### config.mk
export PLATFORM = ihp-sg13g2
export DESIGN_NAME = multicycle_control
export DESIGN_NICKNAME = d
export VERILOG_FILES = /design/src/rtl/mips_ctrl_pkg.sv /design/src/rtl/multicycle_ctrl_outdec.sv /design/src/rtl/multicycle_control.sv
export SDC_FILE = /design/constraint.sdc
export NUM_CORES = 1
export LEC_CHECK = 0
export BUFFER_PORTS_ARGS = -buffer_cell sg13g2_buf_2
export CAP_MARGIN = 20
export CELL_PAD_IN_SITES_DETAIL_PLACEMENT = 1
export CELL_PAD_IN_SITES_GLOBAL_PLACEMENT = 1
export CORE_AREA = 20 20 83 86
export CTS_CLUSTER_DIAMETER = 150
export DETAILED_ROUTE_END_ITERATION = 16
export DIE_AREA = 0 0 103 106
export HOLD_SLACK_MARGIN = 0.12
export PLACE_DENSITY_LB_ADDON = 0.05
export SLEW_MARGIN = 10
export SYNTH_ARGS = -nofsm -noshare
export SYNTH_HDL_FRONTEND = slang
export SYNTH_SLANG_ARGS = --single-unit
### constraint.sdc
create_clock -name clk -period 0.9 [get_ports clk]
set_input_delay 0.18 -clock clk [delete_from_list [all_inputs] [get_ports clk]]
set_output_delay 0.18 -clock clk [all_outputs]
set_load 0.005 [all_outputs]
### src/rtl/mips_ctrl_pkg.sv
// rtl/mips_ctrl_pkg.sv - shared encodings for the multicycle MIPS control FSM
// Contents: opcode/funct constants, aluControl and aluSrcB encodings,
// the FSM state enumeration and the control-strobe bundle.
package mips_ctrl_pkg;

  localparam logic [5:0] OP_RTYPE = 6'b000000;
  localparam logic [5:0] OP_LW    = 6'b100011;
  localparam logic [5:0] OP_SW    = 6'b101011;
  localparam logic [5:0] OP_BEQ   = 6'b000100;
  localparam logic [5:0] OP_ADDI  = 6'b001000;

  localparam logic [5:0] F_ADD = 6'b100000;
  localparam logic [5:0] F_SUB = 6'b100010;
  localparam logic [5:0] F_AND = 6'b100100;
  localparam logic [5:0] F_OR  = 6'b100101;
  localparam logic [5:0] F_SLT = 6'b101010;

  localparam logic [1:0] ALU_ADD   = 2'b00;
  localparam logic [1:0] ALU_SUB   = 2'b01;
  localparam logic [1:0] ALU_FUNCT = 2'b10;

  localparam logic [1:0] SRCB_REGB   = 2'b00;
  localparam logic [1:0] SRCB_FOUR   = 2'b01;
  localparam logic [1:0] SRCB_IMM    = 2'b10;
  localparam logic [1:0] SRCB_IMMSH2 = 2'b11;

  typedef enum logic [3:0] {
    S_RESET    = 4'd0,
    S_FETCH    = 4'd1,
    S_DECODE   = 4'd2,
    S_MEMADR   = 4'd3,
    S_MEMRD    = 4'd4,
    S_MEMWB    = 4'd5,
    S_MEMWR    = 4'd6,
    S_RTYPE_EX = 4'd7,
    S_RTYPE_WB = 4'd8,
    S_BEQ_EX   = 4'd9,
    S_ADDI_EX  = 4'd10,
    S_ADDI_WB  = 4'd11,
    S_TRAP     = 4'd12,
    S_INTR     = 4'd13
  } state_t;

  typedef struct packed {
    logic [1:0] aluControl;
    logic [1:0] aluSrcB;
    logic       aluSrcA;
    logic       PCSource;
    logic       PCWrite;
    logic       isBranch;
    logic       lorD;
    logic       MemWrite;
    logic       MemtoReg;
    logic       IRWrite;
    logic       RegDst;
    logic       RegWrite;
    logic       isInterrupted;
    logic       irqAck;
    logic       illegalOp;
  } ctrl_t;

  function automatic logic isDefinedFunct(input logic [5:0] f);
    return (f == F_ADD) || (f == F_SUB) || (f == F_AND) || (f == F_OR) || (f == F_SLT);
  endfunction

endpackage

### src/rtl/multicycle_ctrl_outdec.sv
// rtl/multicycle_ctrl_outdec.sv - Moore output decode of the control FSM state
// Ports:
//   state - current FSM state
//   ctrl  - every datapath control strobe for that state
// Optional: MULTICYCLE_CONTROL_IRQ_EN adds decode of the INTR state.
module multicycle_ctrl_outdec
  import mips_ctrl_pkg::*;
(
  input  state_t state,
  output ctrl_t  ctrl
);

  always_comb begin
    ctrl = '0;
    case (state)
      S_FETCH: begin
        ctrl.IRWrite = 1'b1;
        ctrl.aluSrcB = SRCB_FOUR;
        ctrl.PCWrite = 1'b1;
      end
      // Branch target is computed speculatively while the opcode decodes.
      S_DECODE: ctrl.aluSrcB = SRCB_IMMSH2;
      S_MEMADR, S_ADDI_EX: begin
        ctrl.aluSrcA = 1'b1;
        ctrl.aluSrcB = SRCB_IMM;
      end
      S_MEMRD: ctrl.lorD = 1'b1;
      S_MEMWB: begin
        ctrl.MemtoReg = 1'b1;
        ctrl.RegWrite = 1'b1;
      end
      S_MEMWR: begin
        ctrl.lorD     = 1'b1;
        ctrl.MemWrite = 1'b1;
      end
      S_RTYPE_EX: begin
        ctrl.aluSrcA    = 1'b1;
        ctrl.aluSrcB    = SRCB_REGB;
        ctrl.aluControl = ALU_FUNCT;
      end
      S_RTYPE_WB: begin
        ctrl.RegDst   = 1'b1;
        ctrl.RegWrite = 1'b1;
      end
      S_BEQ_EX: begin
        ctrl.aluSrcA    = 1'b1;
        ctrl.aluControl = ALU_SUB;
        ctrl.PCSource   = 1'b1;
        ctrl.isBranch   = 1'b1;
      end
      S_ADDI_WB: ctrl.RegWrite = 1'b1;
      S_TRAP:    ctrl.illegalOp = 1'b1;
`ifdef MULTICYCLE_CONTROL_IRQ_EN
      S_INTR: begin
        ctrl.isInterrupted = 1'b1;
        ctrl.PCWrite       = 1'b1;
        ctrl.irqAck        = 1'b1;
      end
`endif
      default: ctrl = '0;
    endcase
  end

endmodule

### src/rtl/multicycle_control.sv
// rtl/multicycle_control.sv - main control FSM of the multicycle MIPS datapath
// Ports:
//   clk, rst           - clock, synchronous active-high reset
//   op, funct          - instruction fields from the datapath IR
//   irq                - level interrupt request
//   aluControl..RegWrite, isInterrupted, irq_ack - datapath strobes
//   illegal_op         - high while halted on an undefined instruction
// Optional: MULTICYCLE_CONTROL_IRQ_EN enables single-level interrupt entry.
module multicycle_control
  import mips_ctrl_pkg::*;
#(
  parameter int STATE_W     = 4,
  parameter bit CHECK_FUNCT = 1'b1
) (
  input  logic       clk,
  input  logic       rst,
  input  logic [5:0] op,
  input  logic [5:0] funct,
  input  logic       irq,
  output logic [1:0] aluControl,
  output logic [1:0] aluSrcB,
  output logic       aluSrcA,
  output logic       PCSource,
  output logic       PCWrite,
  output logic       isBranch,
  output logic       lorD,
  output logic       MemWrite,
  output logic       MemtoReg,
  output logic       IRWrite,
  output logic       RegDst,
  output logic       RegWrite,
  output logic       isInterrupted,
  output logic       irq_ack,
  output logic       illegal_op
);

  logic [STATE_W-1:0] stateQ;
  state_t             state;
  state_t             stateNext;
  state_t             doneNext;
  ctrl_t              ctrl;
  logic               rtypeLegal;
  logic               takeIrq;

  assign state = state_t'(stateQ);

  always_ff @(posedge clk) begin
    if (rst) stateQ <= STATE_W'(S_RESET);
    else     stateQ <= STATE_W'(stateNext);
  end

  assign rtypeLegal = !CHECK_FUNCT || isDefinedFunct(funct);

`ifdef MULTICYCLE_CONTROL_IRQ_EN
  assign takeIrq = irq;
`else
  logic unusedIrq;
  assign unusedIrq = irq;
  assign takeIrq   = 1'b0;
`endif

  // Where every completing instruction goes next.
  assign doneNext = takeIrq ? S_INTR : S_FETCH;

  always_comb begin
    stateNext = S_RESET;
    case (state)
      S_RESET:  stateNext = S_FETCH;
      S_FETCH:  stateNext = S_DECODE;
      S_DECODE: begin
        case (op)
          OP_RTYPE:     stateNext = rtypeLegal ? S_RTYPE_EX : S_TRAP;
          OP_LW, OP_SW: stateNext = S_MEMADR;
          OP_BEQ:       stateNext = S_BEQ_EX;
          OP_ADDI:      stateNext = S_ADDI_EX;
          default:      stateNext = S_TRAP;
        endcase
      end
      S_MEMADR:   stateNext = (op == OP_LW) ? S_MEMRD : S_MEMWR;
      S_MEMRD:    stateNext = S_MEMWB;
      S_RTYPE_EX: stateNext = S_RTYPE_WB;
      S_ADDI_EX:  stateNext = S_ADDI_WB;
      S_MEMWB, S_MEMWR, S_RTYPE_WB, S_BEQ_EX, S_ADDI_WB: stateNext = doneNext;
      S_TRAP:     stateNext = S_TRAP;
`ifdef MULTICYCLE_CONTROL_IRQ_EN
      S_INTR:     stateNext = S_FETCH;
`endif
      default:    stateNext = S_RESET;
    endcase
  end

  multicycle_ctrl_outdec uOutdec (
    .state (state),
    .ctrl  (ctrl)
  );

  // Architectural writes are suppressed in the cycle rst is seen, so an
  // abandoned instruction never commits anything on the reset edge.
  assign PCWrite       = ctrl.PCWrite  & ~rst;
  assign MemWrite      = ctrl.MemWrite & ~rst;
  assign IRWrite       = ctrl.IRWrite  & ~rst;
  assign RegWrite      = ctrl.RegWrite & ~rst;
  assign aluControl    = ctrl.aluControl;
  assign aluSrcB       = ctrl.aluSrcB;
  assign aluSrcA       = ctrl.aluSrcA;
  assign PCSource      = ctrl.PCSource;
  assign isBranch      = ctrl.isBranch;
  assign lorD          = ctrl.lorD;
  assign MemtoReg      = ctrl.MemtoReg;
  assign RegDst        = ctrl.RegDst;
  assign isInterrupted = ctrl.isInterrupted;
  assign irq_ack       = ctrl.irqAck;
  assign illegal_op    = ctrl.illegalOp;

endmodule

==> impl_results.html, run 1 <==
<table>
<tr><th>Metric</th><th>Value</th></tr>
<tr><th colspan="2">Status</th></tr>
<tr><td>Result of the run</td><td>finished with violations</td></tr>
<tr><td>Violations in the final reports</td><td>negative setup slack</td></tr>
<tr><th colspan="2">Drt</th></tr>
<tr><td>Iteration-0 DRC Markers</td><td>21</td></tr>
<tr><td>Remaining number of nets flagged by the antenna check after routing</td><td>0</td></tr>
<tr><td>Number of DRC violations after detailed routing</td><td>0</td></tr>
<tr><td>Detailed Route WL</td><td>2980 um</td></tr>
<tr><td>Routed length per placed instance</td><td>20.4 um</td></tr>
<tr><td>Via/cell ratio</td><td>4.74</td></tr>
<tr><td>DR pass1 iterations</td><td>3</td></tr>
<tr><td>Total via count in the routed design</td><td>692</td></tr>
<tr><th colspan="2">Cells and area</th></tr>
<tr><td>Final layout net count</td><td>163</td></tr>
<tr><td>Core occupancy in the finished layout</td><td>0.410</td></tr>
<tr><td>Diode insertion count for antenna repair</td><td>0</td></tr>
<tr><td>Area of all sequential standard cells</td><td>203 um^2</td></tr>
<tr><td>Fraction of final layout cells sized beyond drive strength 1</td><td>0.438</td></tr>
<tr><td>Area used by multi-input combinational logic</td><td>666 um^2</td></tr>
<tr><td>Area growth from synthesis to layout</td><td>78.2%</td></tr>
<tr><td>Number of flip-flops in the largest register</td><td>4</td></tr>
<tr><td>Count of fill cells added during filler insertion</td><td>318</td></tr>
<tr><th colspan="2">Synth</th></tr>
<tr><td>Count of distinct cell types in the synthesized netlist</td><td>26</td></tr>
<tr><td>Post-synthesis cell count</td><td>79</td></tr>
<tr><td>Synthesized area per cell</td><td>11.0 um^2</td></tr>
<tr><td>Register area share after synthesis</td><td>0.226</td></tr>
<tr><td>Post-Syn Area</td><td>867 um^2</td></tr>
<tr><td>Synthesized flop and latch total</td><td>4</td></tr>
<tr><td>Leading cell types by total area after synthesis</td><td>sg13g2_dfrbpq_1 23%, sg13g2_nor2_1 10%, sg13g2_a21oi_1 8.4%</td></tr>
<tr><td>Dominant cell type by area after synthesis</td><td>sg13g2_dfrbpq_1</td></tr>
<tr><td>Portion of synthesized cell area occupied by the leading cell type</td><td>0.226</td></tr>
<tr><td>Count of yosys warnings during synthesis</td><td>1</td></tr>
<tr><th colspan="2">Setup path</th></tr>
<tr><td>Crit-path max cell delay</td><td>200 ps</td></tr>
<tr><td>Cells traversed along the worst timing path</td><td>nand2b_2, and2_2, nand2b_1, o21ai_1, buf_2</td></tr>
<tr><td>Setup CP Type</td><td>flop to output pin</td></tr>
<tr><td>Required time of the critical path</td><td>720 ps</td></tr>
<tr><td>Largest driver fanout on the critical path</td><td>6</td></tr>
<tr><td>Capture instance of the worst register-to-register path</td><td>state[0]$_SDFF_PP0_</td></tr>
<tr><td>FF-to-FF path depth</td><td>7</td></tr>
<tr><td>Standard cell with the maximum stage delay on the critical path</td><td>sg13g2_dfrbpq_2</td></tr>
<tr><td>Crit path DAT</td><td>820 ps</td></tr>
<tr><td>Endpoint class of the critical path</td><td>output pin</td></tr>
<tr><td>Flop2flop setup slack</td><td>20 ps</td></tr>
<tr><td>RR Startpoint</td><td>state[0]$_SDFF_PP0_</td></tr>
<tr><td>Startpoint class of the critical path</td><td>flop</td></tr>
<tr><th colspan="2">Placement</th></tr>
<tr><td>HPWL reported at the end of detailed placement</td><td>2350 um</td></tr>
<tr><td>Global placer's final weighted congestion</td><td>0.530</td></tr>
<tr><td>Number of port buffers</td><td>28</td></tr>
<tr><th colspan="2">Power</th></tr>
<tr><td>Pint</td><td>0.000625 W</td></tr>
<tr><td>Proportion of total power due to net switching</td><td>0.316</td></tr>
<tr><td>Sequential Power Share</td><td>0.352</td></tr>
<tr><td>Net Sw Power</td><td>0.000289 W</td></tr>
<tr><td>Clock network power share</td><td>0.120</td></tr>
<tr><td>Leakage dissipation</td><td>131 nW</td></tr>
<tr><td>Final total power</td><td>0.000914 W</td></tr>
<tr><td>Worst-case vdd ir drop</td><td>3.74 mV</td></tr>
<tr><td>Power Dens Cells</td><td>591 nW/um^2</td></tr>
<tr><td>Portion of total power attributed to combinational logic</td><td>0.528</td></tr>
<tr><th colspan="2">Clock network</th></tr>
<tr><td>Number of sinks driven by the clock tree</td><td>4</td></tr>
<tr><td>Clock latency at the later pin of the worst-skew pair</td><td>140 ps</td></tr>
<tr><td>Register clock-pin slew on the reported worst setup and hold paths</td><td>30 ps</td></tr>
<tr><td>Max clock buf depth</td><td>2</td></tr>
<tr><td>CTS tree</td><td>done</td></tr>
<tr><td>Cts-stage hold buffer count</td><td>0</td></tr>
<tr><td>Level count of the clock H-tree</td><td>1</td></tr>
<tr><td>Number of CTS-inserted buffers</td><td>3</td></tr>
<tr><td>Root buffer cell</td><td>sg13g2_buf_2</td></tr>
<tr><th colspan="2">STA</th></tr>
<tr><td>Max Slew Vio Count</td><td>0</td></tr>
<tr><td>Worst max-slew margin expressed relative to the limit</td><td>0.938</td></tr>
<tr><td>Top achievable clock speed</td><td>1000 MHz</td></tr>
<tr><td>Period utilization</td><td>1.11</td></tr>
<tr><td>Largest clock skew in the final design</td><td>1.51 ps</td></tr>
<tr><td>Setup repair after global routing missed its margin</td><td>yes</td></tr>
<tr><td>Setup ws final</td><td>-96.7 ps</td></tr>
<tr><td>Final critical delay including setup and external delays</td><td>997 ps</td></tr>
<tr><td>Count of endpoints failing hold in the final timing report</td><td>0</td></tr>
<tr><td>Total of endpoints with negative setup slack in the final report</td><td>8</td></tr>
<tr><td>Number of max-fanout violations in the final report</td><td>0</td></tr>
<tr><td>Transition time at the pin with the least slew margin</td><td>154 ps</td></tr>
<tr><th colspan="2">Hold path</th></tr>
<tr><td>Worst Hold Class</td><td>input pin to flop</td></tr>
<tr><td>Hold Path Depth</td><td>2</td></tr>
<tr><td>Hold Path Origin</td><td>rst</td></tr>
<tr><td>Hold path endpoint</td><td>state[3]$_SDFF_PP0_</td></tr>
<tr><th colspan="2">Floorplan</th></tr>
<tr><td>CORE AREA</td><td>3770 um^2</td></tr>
<tr><td>Boundary Pins</td><td>32</td></tr>
<tr><td>Die Span Y</td><td>106 um</td></tr>
<tr><td>Starting Density</td><td>0.230</td></tr>
<tr><td>Die footprint</td><td>10900 um^2</td></tr>
<tr><td>Tapcells inserted</td><td>0</td></tr>
<tr><td>Horizontal die dimension</td><td>103 um</td></tr>
<tr><td>Standard-cell rows</td><td>16</td></tr>
<tr><th colspan="2">Global route</th></tr>
<tr><td>Number of antenna violations at the first check in global routing</td><td>0</td></tr>
<tr><td>Metal4 Use GR</td><td>0</td></tr>
<tr><td>Total routing usage reported by global routing</td><td>0.0393</td></tr>
<tr><td>Remaining Overflow, GRT</td><td>0</td></tr>
<tr><td>Most utilized layer in the global route result</td><td>Metal2</td></tr>
<tr><td>Global routing usage on Metal2</td><td>0.104</td></tr>
<tr><td>Vias in the first global route</td><td>733</td></tr>
<tr><td>Wire length of the first global-routing pass</td><td>4670 um</td></tr>
<tr><td>Maximum number of pins on one net before global-route repair</td><td>9</td></tr>
<tr><td>Metal3 Resource Use GR</td><td>0.0596</td></tr>
<tr><th colspan="2">Flow run</th></tr>
<tr><td>Count of maximum capacitance violations</td><td>0</td></tr>
</table>
stage by stage:
| step | worst slack [ps] | setup TNS [ps] | hold slack, ps | std cells | area, um^2 |
|---|---|---|---|---|---|
| floorplan | 50.9 | 0 | 233 | 83 | 896 |
| global placement | -86.0 | -248 | 375 | 128 | 1270 |
| detailed placement | -108 | -338 | 381 | 128 | 1270 |
| CTS | -102 | -660 | 244 | 140 | 1410 |
| global route | -161 | -1240 | 244 | 146 | 1550 |
| finish | -96.7 | -330 | 252 | 146 | 1550 |
cell usage after synthesis:
cell and count:
sg13g2_nor2_1 12, sg13g2_a21oi_1 8, sg13g2_nor3_1 7, sg13g2_nand2_1 6, sg13g2_nand2b_1 6, sg13g2_buf_1 5
sg13g2_dfrbpq_1 4, sg13g2_nor2b_1 4, sg13g2_inv_1 3, sg13g2_o21ai_1 3, sg13g2_or2_1 3, sg13g2_a21o_1 2
sg13g2_buf_2 2, sg13g2_nor4_1 2, sg13g2_a221oi_1 1, sg13g2_and2_1 1, sg13g2_and3_1 1, sg13g2_nand3_1 1
sg13g2_nand3b_1 1, sg13g2_nor2_2 1, sg13g2_or3_2 1, sg13g2_or4_1 1, sg13g2_tiehi 1, sg13g2_tielo 1
sg13g2_xnor2_1 1, sg13g2_xor2_1 1
worst max-delay path by stage:
| stage | startpoint | endpoint | slack, ps | cells past startpoint |
|---|---|---|---|---|
| after floorplan | op[4] | state[1]$_SDFF_PP0_ | 50 | 5 |
| after global placement | op[4] | state[1]$_SDFF_PP0_ | -90 | 6 |
| after detailed placement | op[4] | state[1]$_SDFF_PP0_ | -110 | 6 |
| after global routing | state[1]$_SDFF_PP0_ | aluSrcA | -160 | 5 |
| after CTS | state[1]$_SDFF_PP0_ | aluSrcA | -100 | 5 |
| final | state[1]$_SDFF_PP0_ | aluSrcA | -100 | 5 |
final cells by class:
type / instances / area share
multi-input combinational: 63 / 0.431
inverter: 3 / 0.0141
clock buffer: 3 / 0.0176
timing repair buffer: 67 / 0.378
sequential: 4 / 0.131
tie: 6 / 0.0282
cell usage in the layout, fill, tap and decap left out:
master	instances
sg13g2_a21o_1	2
sg13g2_buf_1	29
sg13g2_buf_8	2
sg13g2_or2_2	1
sg13g2_o21ai_1	3
sg13g2_and3_1	1
sg13g2_nand2_2	1
sg13g2_nor2_1	7
sg13g2_buf_2	39
sg13g2_inv_4	1
sg13g2_and2_2	1
sg13g2_nor2_2	6
sg13g2_nor2b_2	1
sg13g2_nor3_1	3
sg13g2_nand3b_1	1
sg13g2_nand3_1	1
sg13g2_tiehi	4
sg13g2_or4_1	1
sg13g2_dfrbpq_2	4
sg13g2_nand2b_2	2
sg13g2_nand2_1	5
sg13g2_nor4_2	1
sg13g2_tielo	2
sg13g2_nor4_1	1
sg13g2_inv_1	2
sg13g2_a21oi_1	8
sg13g2_nor3_2	4
sg13g2_nand2b_1	4
sg13g2_a221oi_1	1
sg13g2_or3_2	1
sg13g2_or2_1	2
sg13g2_xnor2_1	1
sg13g2_nor2b_1	3
sg13g2_xor2_1	1
power groups by stage:
| stage | clock network [W] | registers, W | logic [W] |
|---|---|---|---|
| final | 0.000110 | 0.000322 | 0.000483 |
| after global routing | 0.000128 | 0.000324 | 0.000536 |
| after CTS | 0.000114 | 0.000320 | 0.000406 |
| after detailed placement | 0 | 0.000319 | 0.000356 |
| after global placement | 0 | 0.000318 | 0.000354 |
| after floorplan | 0 | 0.000300 | 0.000205 |
layer usage:
metal / vias up / wire, um
Metal5: - / 0
Metal3: 3 / 1240
Metal4: 0 / 18
Metal2: 293 / 1720
Metal1: 396 / -
timing repair:
| item | in CTS | in global routing |
|---|---|---|
| setup endpoints to repair | 15 | 18 |
| pin swaps | 3 | 3 |
| hold endpoints to repair | 0 | 0 |
| setup buffers | 10 | 9 |
| resized for setup | 12 | 22 |
| gates cloned | 0 | 0 |
cell families (layout without fill, tap and decap cells):
logic type,count (synthesis),count (layout),synth area share
simple gates,47,47,0.481
compound gates,14,14,0.161
buf+inv,10,73,0.0816
flops,4,4,0.226
other cells,2,6,0.0167
xor+xnor,2,2,0.0335
critical path, delay by kind of cell, from the launching register on:
family          cells  cell delay (ps)
simple gates        3              310
flops               1              200
buf+inv             1              110
compound gates      1               60
Note: power is estimated with default switching activity, not from simulation.
==> inputs of run 2 (changes only) <==
- SETUP_SLACK_MARGIN: default -> 0.4
- clock period: 0.9 -> 1.2 ns (I/O delays scaled with it)
==> impl_results.html, run 2 (synthesized netlist as in run 1, its figures left out) <==
<table>
<tr><th>Metric</th><th>Value</th></tr>
<tr><th colspan="2">Cells and area</th></tr>
<tr><td>Number of flip-flops in the largest register</td><td>4</td></tr>
<tr><td>Final layout net count</td><td>169</td></tr>
<tr><td>Fraction of final layout cells sized beyond drive strength 1</td><td>0.467</td></tr>
<tr><td>Leading cell types in the layout, fill and taps excluded</td><td>37 x sg13g2_buf_2, 32 x sg13g2_buf_1, 7 x sg13g2_nor2_2, 7 x sg13g2_a21oi_1</td></tr>
<tr><td>Area growth from synthesis to layout</td><td>96.7%</td></tr>
<tr><td>Diode insertion count for antenna repair</td><td>0</td></tr>
<tr><td>Post-route cell area</td><td>1710 um^2</td></tr>
<tr><td>Most common library cell in the layout ignoring fill and taps</td><td>sg13g2_buf_2</td></tr>
<tr><th colspan="2">Clock network</th></tr>
<tr><td>Root buffer cell</td><td>sg13g2_buf_2</td></tr>
<tr><td>CTS tree</td><td>done</td></tr>
<tr><td>Register clock-pin slew on the reported worst setup and hold paths</td><td>30 ps</td></tr>
<tr><td>Level count of the clock H-tree</td><td>1</td></tr>
<tr><td>Clock latency at the later pin of the worst-skew pair</td><td>130 ps</td></tr>
<tr><td>Number of sinks driven by the clock tree</td><td>4</td></tr>
<tr><td>Number of CTS-inserted buffers</td><td>3</td></tr>
<tr><td>Cts-stage hold buffer count</td><td>0</td></tr>
<tr><td>Max clock buf depth</td><td>2</td></tr>
<tr><th colspan="2">Setup path</th></tr>
<tr><td>Cells traversed along the worst timing path</td><td>buf_1, buf_8, nand2_2, buf_1, nor2_2, buf_2</td></tr>
<tr><td>Largest driver fanout on the critical path</td><td>5</td></tr>
<tr><td>Critical Path Stages</td><td>6</td></tr>
<tr><td>Required time of the critical path</td><td>960 ps</td></tr>
<tr><td>Crit path DAT</td><td>840 ps</td></tr>
<tr><td>Count of buffer and inverter cells on the critical path</td><td>4</td></tr>
<tr><td>Family with the most delay on the worst path</td><td>buffers and inverters</td></tr>
<tr><td>Dominant cell type by count on the critical path</td><td>sg13g2_buf_1</td></tr>
<tr><td>Crit-path max cell delay</td><td>210 ps</td></tr>
<tr><td>Startpoint class of the critical path</td><td>flop</td></tr>
<tr><td>Setup CP Type</td><td>flop to output pin</td></tr>
<tr><td>Standard cell with the maximum stage delay on the critical path</td><td>sg13g2_dfrbpq_2</td></tr>
<tr><td>Endpoint class of the critical path</td><td>output pin</td></tr>
<tr><td>FF-to-FF path depth</td><td>8</td></tr>
<tr><th colspan="2">STA</th></tr>
<tr><td>Period utilization</td><td>0.903</td></tr>
<tr><td>Top achievable clock speed</td><td>922 MHz</td></tr>
<tr><td>Largest clock skew in the final design</td><td>0.0413 ps</td></tr>
<tr><td>Max Slew Vio Count</td><td>0</td></tr>
<tr><td>Transition time at the pin with the least slew margin</td><td>179 ps</td></tr>
<tr><td>Setup repair after global routing missed its margin</td><td>yes</td></tr>
<tr><td>Final critical delay including setup and external delays</td><td>1080 ps</td></tr>
<tr><td>Worst max-slew margin expressed relative to the limit</td><td>0.929</td></tr>
<tr><td>Number of max-fanout violations in the final report</td><td>0</td></tr>
<tr><td>Total of endpoints with negative setup slack in the final report</td><td>0</td></tr>
<tr><td>Final sum of negative setup slack</td><td>0 ps</td></tr>
<tr><td>Count of endpoints failing hold in the final timing report</td><td>0</td></tr>
<tr><th colspan="2">Drt</th></tr>
<tr><td>Detailed Route WL</td><td>3410 um</td></tr>
<tr><td>Metal3 WL post-DR</td><td>1350 um</td></tr>
<tr><td>Routed wl Metal4</td><td>32 um</td></tr>
<tr><td>Number of DRC violations after detailed routing</td><td>0</td></tr>
<tr><td>Metal2 Routed Length</td><td>2030 um</td></tr>
<tr><td>Remaining number of nets flagged by the antenna check after routing</td><td>0</td></tr>
<tr><td>Via/cell ratio</td><td>4.94</td></tr>
<tr><td>DR pass1 iterations</td><td>4</td></tr>
<tr><td>Iteration-0 DRC Markers</td><td>39</td></tr>
<tr><td>Top layer reached by signal wires</td><td>Metal4</td></tr>
<tr><td>Total via count in the routed design</td><td>751</td></tr>
<tr><td>Routed length per placed instance</td><td>22.5 um</td></tr>
<tr><th colspan="2">Placement</th></tr>
<tr><td>Number of port buffers</td><td>28</td></tr>
<tr><td>Global placer's final weighted congestion</td><td>0.522</td></tr>
<tr><td>Cell area after placement</td><td>1150 um^2</td></tr>
<tr><td>HPWL reported at the end of detailed placement</td><td>2230 um</td></tr>
<tr><th colspan="2">Floorplan</th></tr>
<tr><td>Die Span Y</td><td>106 um</td></tr>
<tr><td>CORE AREA</td><td>3770 um^2</td></tr>
<tr><td>Starting Density</td><td>0.230</td></tr>
<tr><td>Horizontal die dimension</td><td>103 um</td></tr>
<tr><td>Standard-cell rows</td><td>16</td></tr>
<tr><td>Boundary Pins</td><td>32</td></tr>
<tr><td>Die footprint</td><td>10900 um^2</td></tr>
<tr><td>Tapcells inserted</td><td>0</td></tr>
<tr><th colspan="2">Power</th></tr>
<tr><td>Leakage dissipation</td><td>125 nW</td></tr>
<tr><td>Power Dens Cells</td><td>454 nW/um^2</td></tr>
<tr><td>Worst-case vdd ir drop</td><td>2.37 mV</td></tr>
<tr><th colspan="2">Global route</th></tr>
<tr><td>Total routing usage reported by global routing</td><td>0.0410</td></tr>
<tr><td>Vias in the first global route</td><td>739</td></tr>
<tr><td>Number of antenna violations at the first check in global routing</td><td>0</td></tr>
<tr><td>Remaining Overflow, GRT</td><td>0</td></tr>
<tr><td>Wire length of the first global-routing pass</td><td>4800 um</td></tr>
<tr><td>Maximum number of pins on one net before global-route repair</td><td>9</td></tr>
<tr><th colspan="2">Hold path</th></tr>
<tr><td>Worst Hold Class</td><td>input pin to flop</td></tr>
<tr><td>Hold Path Depth</td><td>2</td></tr>
<tr><th colspan="2">Flow run</th></tr>
<tr><td>Count of maximum capacitance violations</td><td>0</td></tr>
<tr><th colspan="2">Status</th></tr>
<tr><td>Result of the run</td><td>complete, no violations</td></tr>
</table>
[run 2: worst paths after layout]
path / endpoint / startpoint / slack [ps]
min: state[3]$_SDFF_PP0_ / rst / 310
max: aluControl[1] / state[0]$_SDFF_PP0_ / 120
min reg2reg: state[2]$_SDFF_PP0_ / state[3]$_SDFF_PP0_ / 450
max reg2reg: state[0]$_SDFF_PP0_ / state[0]$_SDFF_PP0_ / 170
[run 2: power by group]
| group | internal, W | switching [W] |
|---|---|---|
| clock network | 0.0000487 | 0.0000324 |
| registers | 0.000219 | 0.0000244 |
| logic | 0.000258 | 0.000192 |
| total | 0.000525 | 0.000249 |
[run 2: metrics by stage]
step	utilization	hold slack [ps]	cells	total power (W)	setup slack (ps)
floorplan	-	293	83	0.000398	298
global placement	0.306	438	110	0.000483	141
detailed placement	0.306	436	110	0.000482	122
CTS	0.397	291	139	0.000671	117
global route	0.452	318	152	0.000829	46.3
finish	0.452	311	152	0.000774	116
[run 2: worst register-to-register path: stages, from the launching register on]
cell and delay [ps]:
sg13g2_dfrbpq_2 210, sg13g2_buf_1 100, sg13g2_buf_8 80, sg13g2_nand2_2 70
sg13g2_buf_1 80, sg13g2_a21oi_1 90, sg13g2_o21ai_1 70, sg13g2_nor2b_2 90
sg13g2_a21o_1 110
[run 2: layer usage]
metal,GRT usage,vias to the layer above
Metal5,0,-
Metal4,0,0
Metal3,0.0599,6
Metal2,0.112,337
Metal1,-,408
[run 2: repair_timing]
item / CTS / global route
gates cloned: 0 / 0
setup endpoints to repair: 19 / 19
pin swaps: 7 / 12
setup buffers: 26 / 13
resized for setup: 23 / 19
[run 2: area by class of cell]
cell class	count	area (um^2)
multi-input combinational	63	691
sequential	4	203
clock buffer	3	27.2
fill	300	2070
tie	6	43.5
inverter	3	21.8
timing repair buffer	73	719
==> inputs of run 3 (changes only) <==
- CORE_AREA: 20 20 83 86 -> 35 35 98 101
- DIE_AREA: 0 0 103 106 -> 0 0 133 136
==> impl_results.html, run 3 (synthesized netlist as in run 1, its figures left out) <==
<table>
<tr><th>Metric</th><th>Value</th></tr>
<tr><th colspan="2">Status</th></tr>
<tr><td>Result of the run</td><td>complete, no violations</td></tr>
<tr><th colspan="2">Clock network</th></tr>
<tr><td>Number of sinks driven by the clock tree</td><td>4</td></tr>
<tr><td>Register clock-pin slew on the reported worst setup and hold paths</td><td>30 ps</td></tr>
<tr><td>Root buffer cell</td><td>sg13g2_buf_2</td></tr>
<tr><td>Max clock buf depth</td><td>2</td></tr>
<tr><td>Cts-stage hold buffer count</td><td>0</td></tr>
<tr><td>Number of CTS-inserted buffers</td><td>3</td></tr>
<tr><td>Level count of the clock H-tree</td><td>1</td></tr>
<tr><td>Clock latency at the later pin of the worst-skew pair</td><td>130 ps</td></tr>
<tr><td>CTS tree</td><td>done</td></tr>
<tr><th colspan="2">Drt</th></tr>
<tr><td>Remaining number of nets flagged by the antenna check after routing</td><td>0</td></tr>
<tr><td>Number of DRC violations after detailed routing</td><td>0</td></tr>
<tr><td>Total via count in the routed design</td><td>610</td></tr>
<tr><td>Detailed Route WL</td><td>3280 um</td></tr>
<tr><td>Routed length per placed instance</td><td>26.1 um</td></tr>
<tr><td>DR pass1 iterations</td><td>4</td></tr>
<tr><td>Iteration-0 DRC Markers</td><td>27</td></tr>
<tr><td>Via/cell ratio</td><td>4.84</td></tr>
<tr><th colspan="2">Placement</th></tr>
<tr><td>Count of placed standard cells including taps</td><td>109</td></tr>
<tr><td>HPWL reported at the end of detailed placement</td><td>2760 um</td></tr>
<tr><td>Setup slack at placement</td><td>120 ps</td></tr>
<tr><td>Number of port buffers</td><td>28</td></tr>
<tr><td>Global placer's final weighted congestion</td><td>0.497</td></tr>
<tr><th colspan="2">Floorplan</th></tr>
<tr><td>Horizontal die dimension</td><td>133 um</td></tr>
<tr><td>Die footprint</td><td>18100 um^2</td></tr>
<tr><td>Boundary Pins</td><td>32</td></tr>
<tr><td>Standard-cell rows</td><td>16</td></tr>
<tr><td>Starting Density</td><td>0.228</td></tr>
<tr><td>Tapcells inserted</td><td>0</td></tr>
<tr><td>CORE AREA</td><td>3800 um^2</td></tr>
<tr><td>Die Span Y</td><td>136 um</td></tr>
<tr><th colspan="2">Setup path</th></tr>
<tr><td>Count of buffer and inverter cells on the critical path</td><td>1</td></tr>
<tr><td>Standard cell with the maximum stage delay on the critical path</td><td>sg13g2_dfrbpq_2</td></tr>
<tr><td>Endpoint class of the critical path</td><td>output pin</td></tr>
<tr><td>Family with the most delay on the worst path</td><td>simple AND/OR/NAND/NOR gates</td></tr>
<tr><td>Setup CP Type</td><td>flop to output pin</td></tr>
<tr><td>RR Startpoint</td><td>state[3]$_SDFF_PP0_</td></tr>
<tr><td>Required time of the critical path</td><td>960 ps</td></tr>
<tr><td>Crit-path max cell delay</td><td>190 ps</td></tr>
<tr><td>Cells traversed along the worst timing path</td><td>nand2b_2, and2_1, nand2b_1, o21ai_1, buf_2</td></tr>
<tr><td>Startpoint class of the critical path</td><td>flop</td></tr>
<tr><td>Crit path DAT</td><td>780 ps</td></tr>
<tr><td>Largest driver fanout on the critical path</td><td>4</td></tr>
<tr><td>Origin of the worst setup path</td><td>state[1]$_SDFF_PP0_</td></tr>
<tr><th colspan="2">Power</th></tr>
<tr><td>Power Dens Cells</td><td>455 nW/um^2</td></tr>
<tr><td>Leakage dissipation</td><td>144 nW</td></tr>
<tr><td>Worst-case vdd ir drop</td><td>1.80 mV</td></tr>
<tr><th colspan="2">Hold path</th></tr>
<tr><td>Hold Path Origin</td><td>rst</td></tr>
<tr><td>Worst Hold Class</td><td>input pin to flop</td></tr>
<tr><th colspan="2">Cells and area</th></tr>
<tr><td>Fraction of final layout cells sized beyond drive strength 1</td><td>0.476</td></tr>
<tr><td>Area growth from synthesis to layout</td><td>65.7%</td></tr>
<tr><td>Count of fill cells added during filler insertion</td><td>305</td></tr>
<tr><td>Most common library cell in the layout ignoring fill and taps</td><td>sg13g2_buf_2</td></tr>
<tr><td>Leading cell types in the layout, fill and taps excluded</td><td>33 x sg13g2_buf_2, 11 x sg13g2_buf_1, 9 x sg13g2_nor2_1, 8 x sg13g2_a21oi_1, 5 x sg13g2_nor3_2</td></tr>
<tr><td>Final layout net count</td><td>143</td></tr>
<tr><td>Count of placed standard cells in the final layout, fillers left out</td><td>126</td></tr>
<tr><td>Number of flip-flops in the largest register</td><td>4</td></tr>
<tr><td>Diode insertion count for antenna repair</td><td>0</td></tr>
<tr><td>Area used by multi-input combinational logic</td><td>666 um^2</td></tr>
<tr><td>Area of all sequential standard cells</td><td>203 um^2</td></tr>
<tr><th colspan="2">Global route</th></tr>
<tr><td>Total routing usage reported by global routing</td><td>0.0245</td></tr>
<tr><td>Remaining Overflow, GRT</td><td>0</td></tr>
<tr><td>Maximum number of pins on one net before global-route repair</td><td>9</td></tr>
<tr><td>Wire length of the first global-routing pass</td><td>4720 um</td></tr>
<tr><td>Vias in the first global route</td><td>677</td></tr>
<tr><td>Number of antenna violations at the first check in global routing</td><td>0</td></tr>
<tr><th colspan="2">STA</th></tr>
<tr><td>Transition time at the pin with the least slew margin</td><td>167 ps</td></tr>
<tr><td>Setup ws final</td><td>184 ps</td></tr>
<tr><td>Worst max-slew margin expressed relative to the limit</td><td>0.933</td></tr>
<tr><td>Final critical delay including setup and external delays</td><td>1020 ps</td></tr>
<tr><td>Period utilization</td><td>0.847</td></tr>
<tr><td>Count of endpoints failing hold in the final timing report</td><td>0</td></tr>
<tr><td>Top achievable clock speed</td><td>984 MHz</td></tr>
<tr><td>Final sum of negative setup slack</td><td>0 ps</td></tr>
<tr><td>Max Slew Vio Count</td><td>0</td></tr>
<tr><td>Number of max-fanout violations in the final report</td><td>0</td></tr>
<tr><td>Largest clock skew in the final design</td><td>0.789 ps</td></tr>
<tr><td>Total of endpoints with negative setup slack in the final report</td><td>0</td></tr>
<tr><td>Setup repair after global routing missed its margin</td><td>yes</td></tr>
<tr><th colspan="2">Flow run</th></tr>
<tr><td>Count of maximum capacitance violations</td><td>0</td></tr>
</table>
==> run 3: cell types whose count changed in the layout (fill, tap and decap cells not counted), moves of 3 or more <==
cell and change:
sg13g2_nor2_2 -3, sg13g2_nor2_1 +3, sg13g2_buf_2 -4, sg13g2_buf_1 -21
==> run 3: final cells by class <==
class | instances | area share
clock buffers | 3 | 0.0189
repair buffers | 47 | 0.331
flip-flops and latches | 4 | 0.141
inverters | 3 | 0.0152
tie cells | 6 | 0.0303
multi-input cells | 63 | 0.463
==> run 3: stage by stage <==
step	power [W]	utilization	instance area (um^2)	hold WS, ps
6_report	0.000653	0.378	1440	305
3_5_place_dp	0.000486	0.302	1150	429
3_3_place_gp	0.000486	0.302	1150	432
5_1_grt	0.000699	0.378	1440	306
4_1_cts	0.000647	0.369	1400	310
2_1_floorplan	0.000398	-	925	293
==> run 3: path summary, 6_finish.rpt <==
check        slack (ps)  depth (start not counted)                   to
max                 180                          5              aluSrcA
max reg2reg         220                          7  state[2]$_SDFF_PP0_
min reg2reg         420                          4  state[3]$_SDFF_PP0_
min                 300                          2  state[2]$_SDFF_PP0_
==> run 3: timing repair <==
item | in CTS | in global routing
pin swaps | 5 | 4
setup buffers | 12 | 2
resized for setup | 24 | 4
endpoints found under the setup margin | 19 | 19
==> run 3: layer usage <==
layer / up-vias / global-route usage / routed length (um)
Metal5: - / 0 / 0
Metal4: 0 / 0 / 60
Metal3: 6 / 0.0393 / 1390
Metal2: 252 / 0.0611 / 1830
Metal1: 352 / - / -
==> run 3: power by group <==
part | total (W) | internal (W) | switching [W]
registers | 0.000240 | 0.000219 | 0.0000215
clock network | 0.0000797 | 0.0000487 | 0.0000310
logic | 0.000333 | 0.000181 | 0.000152
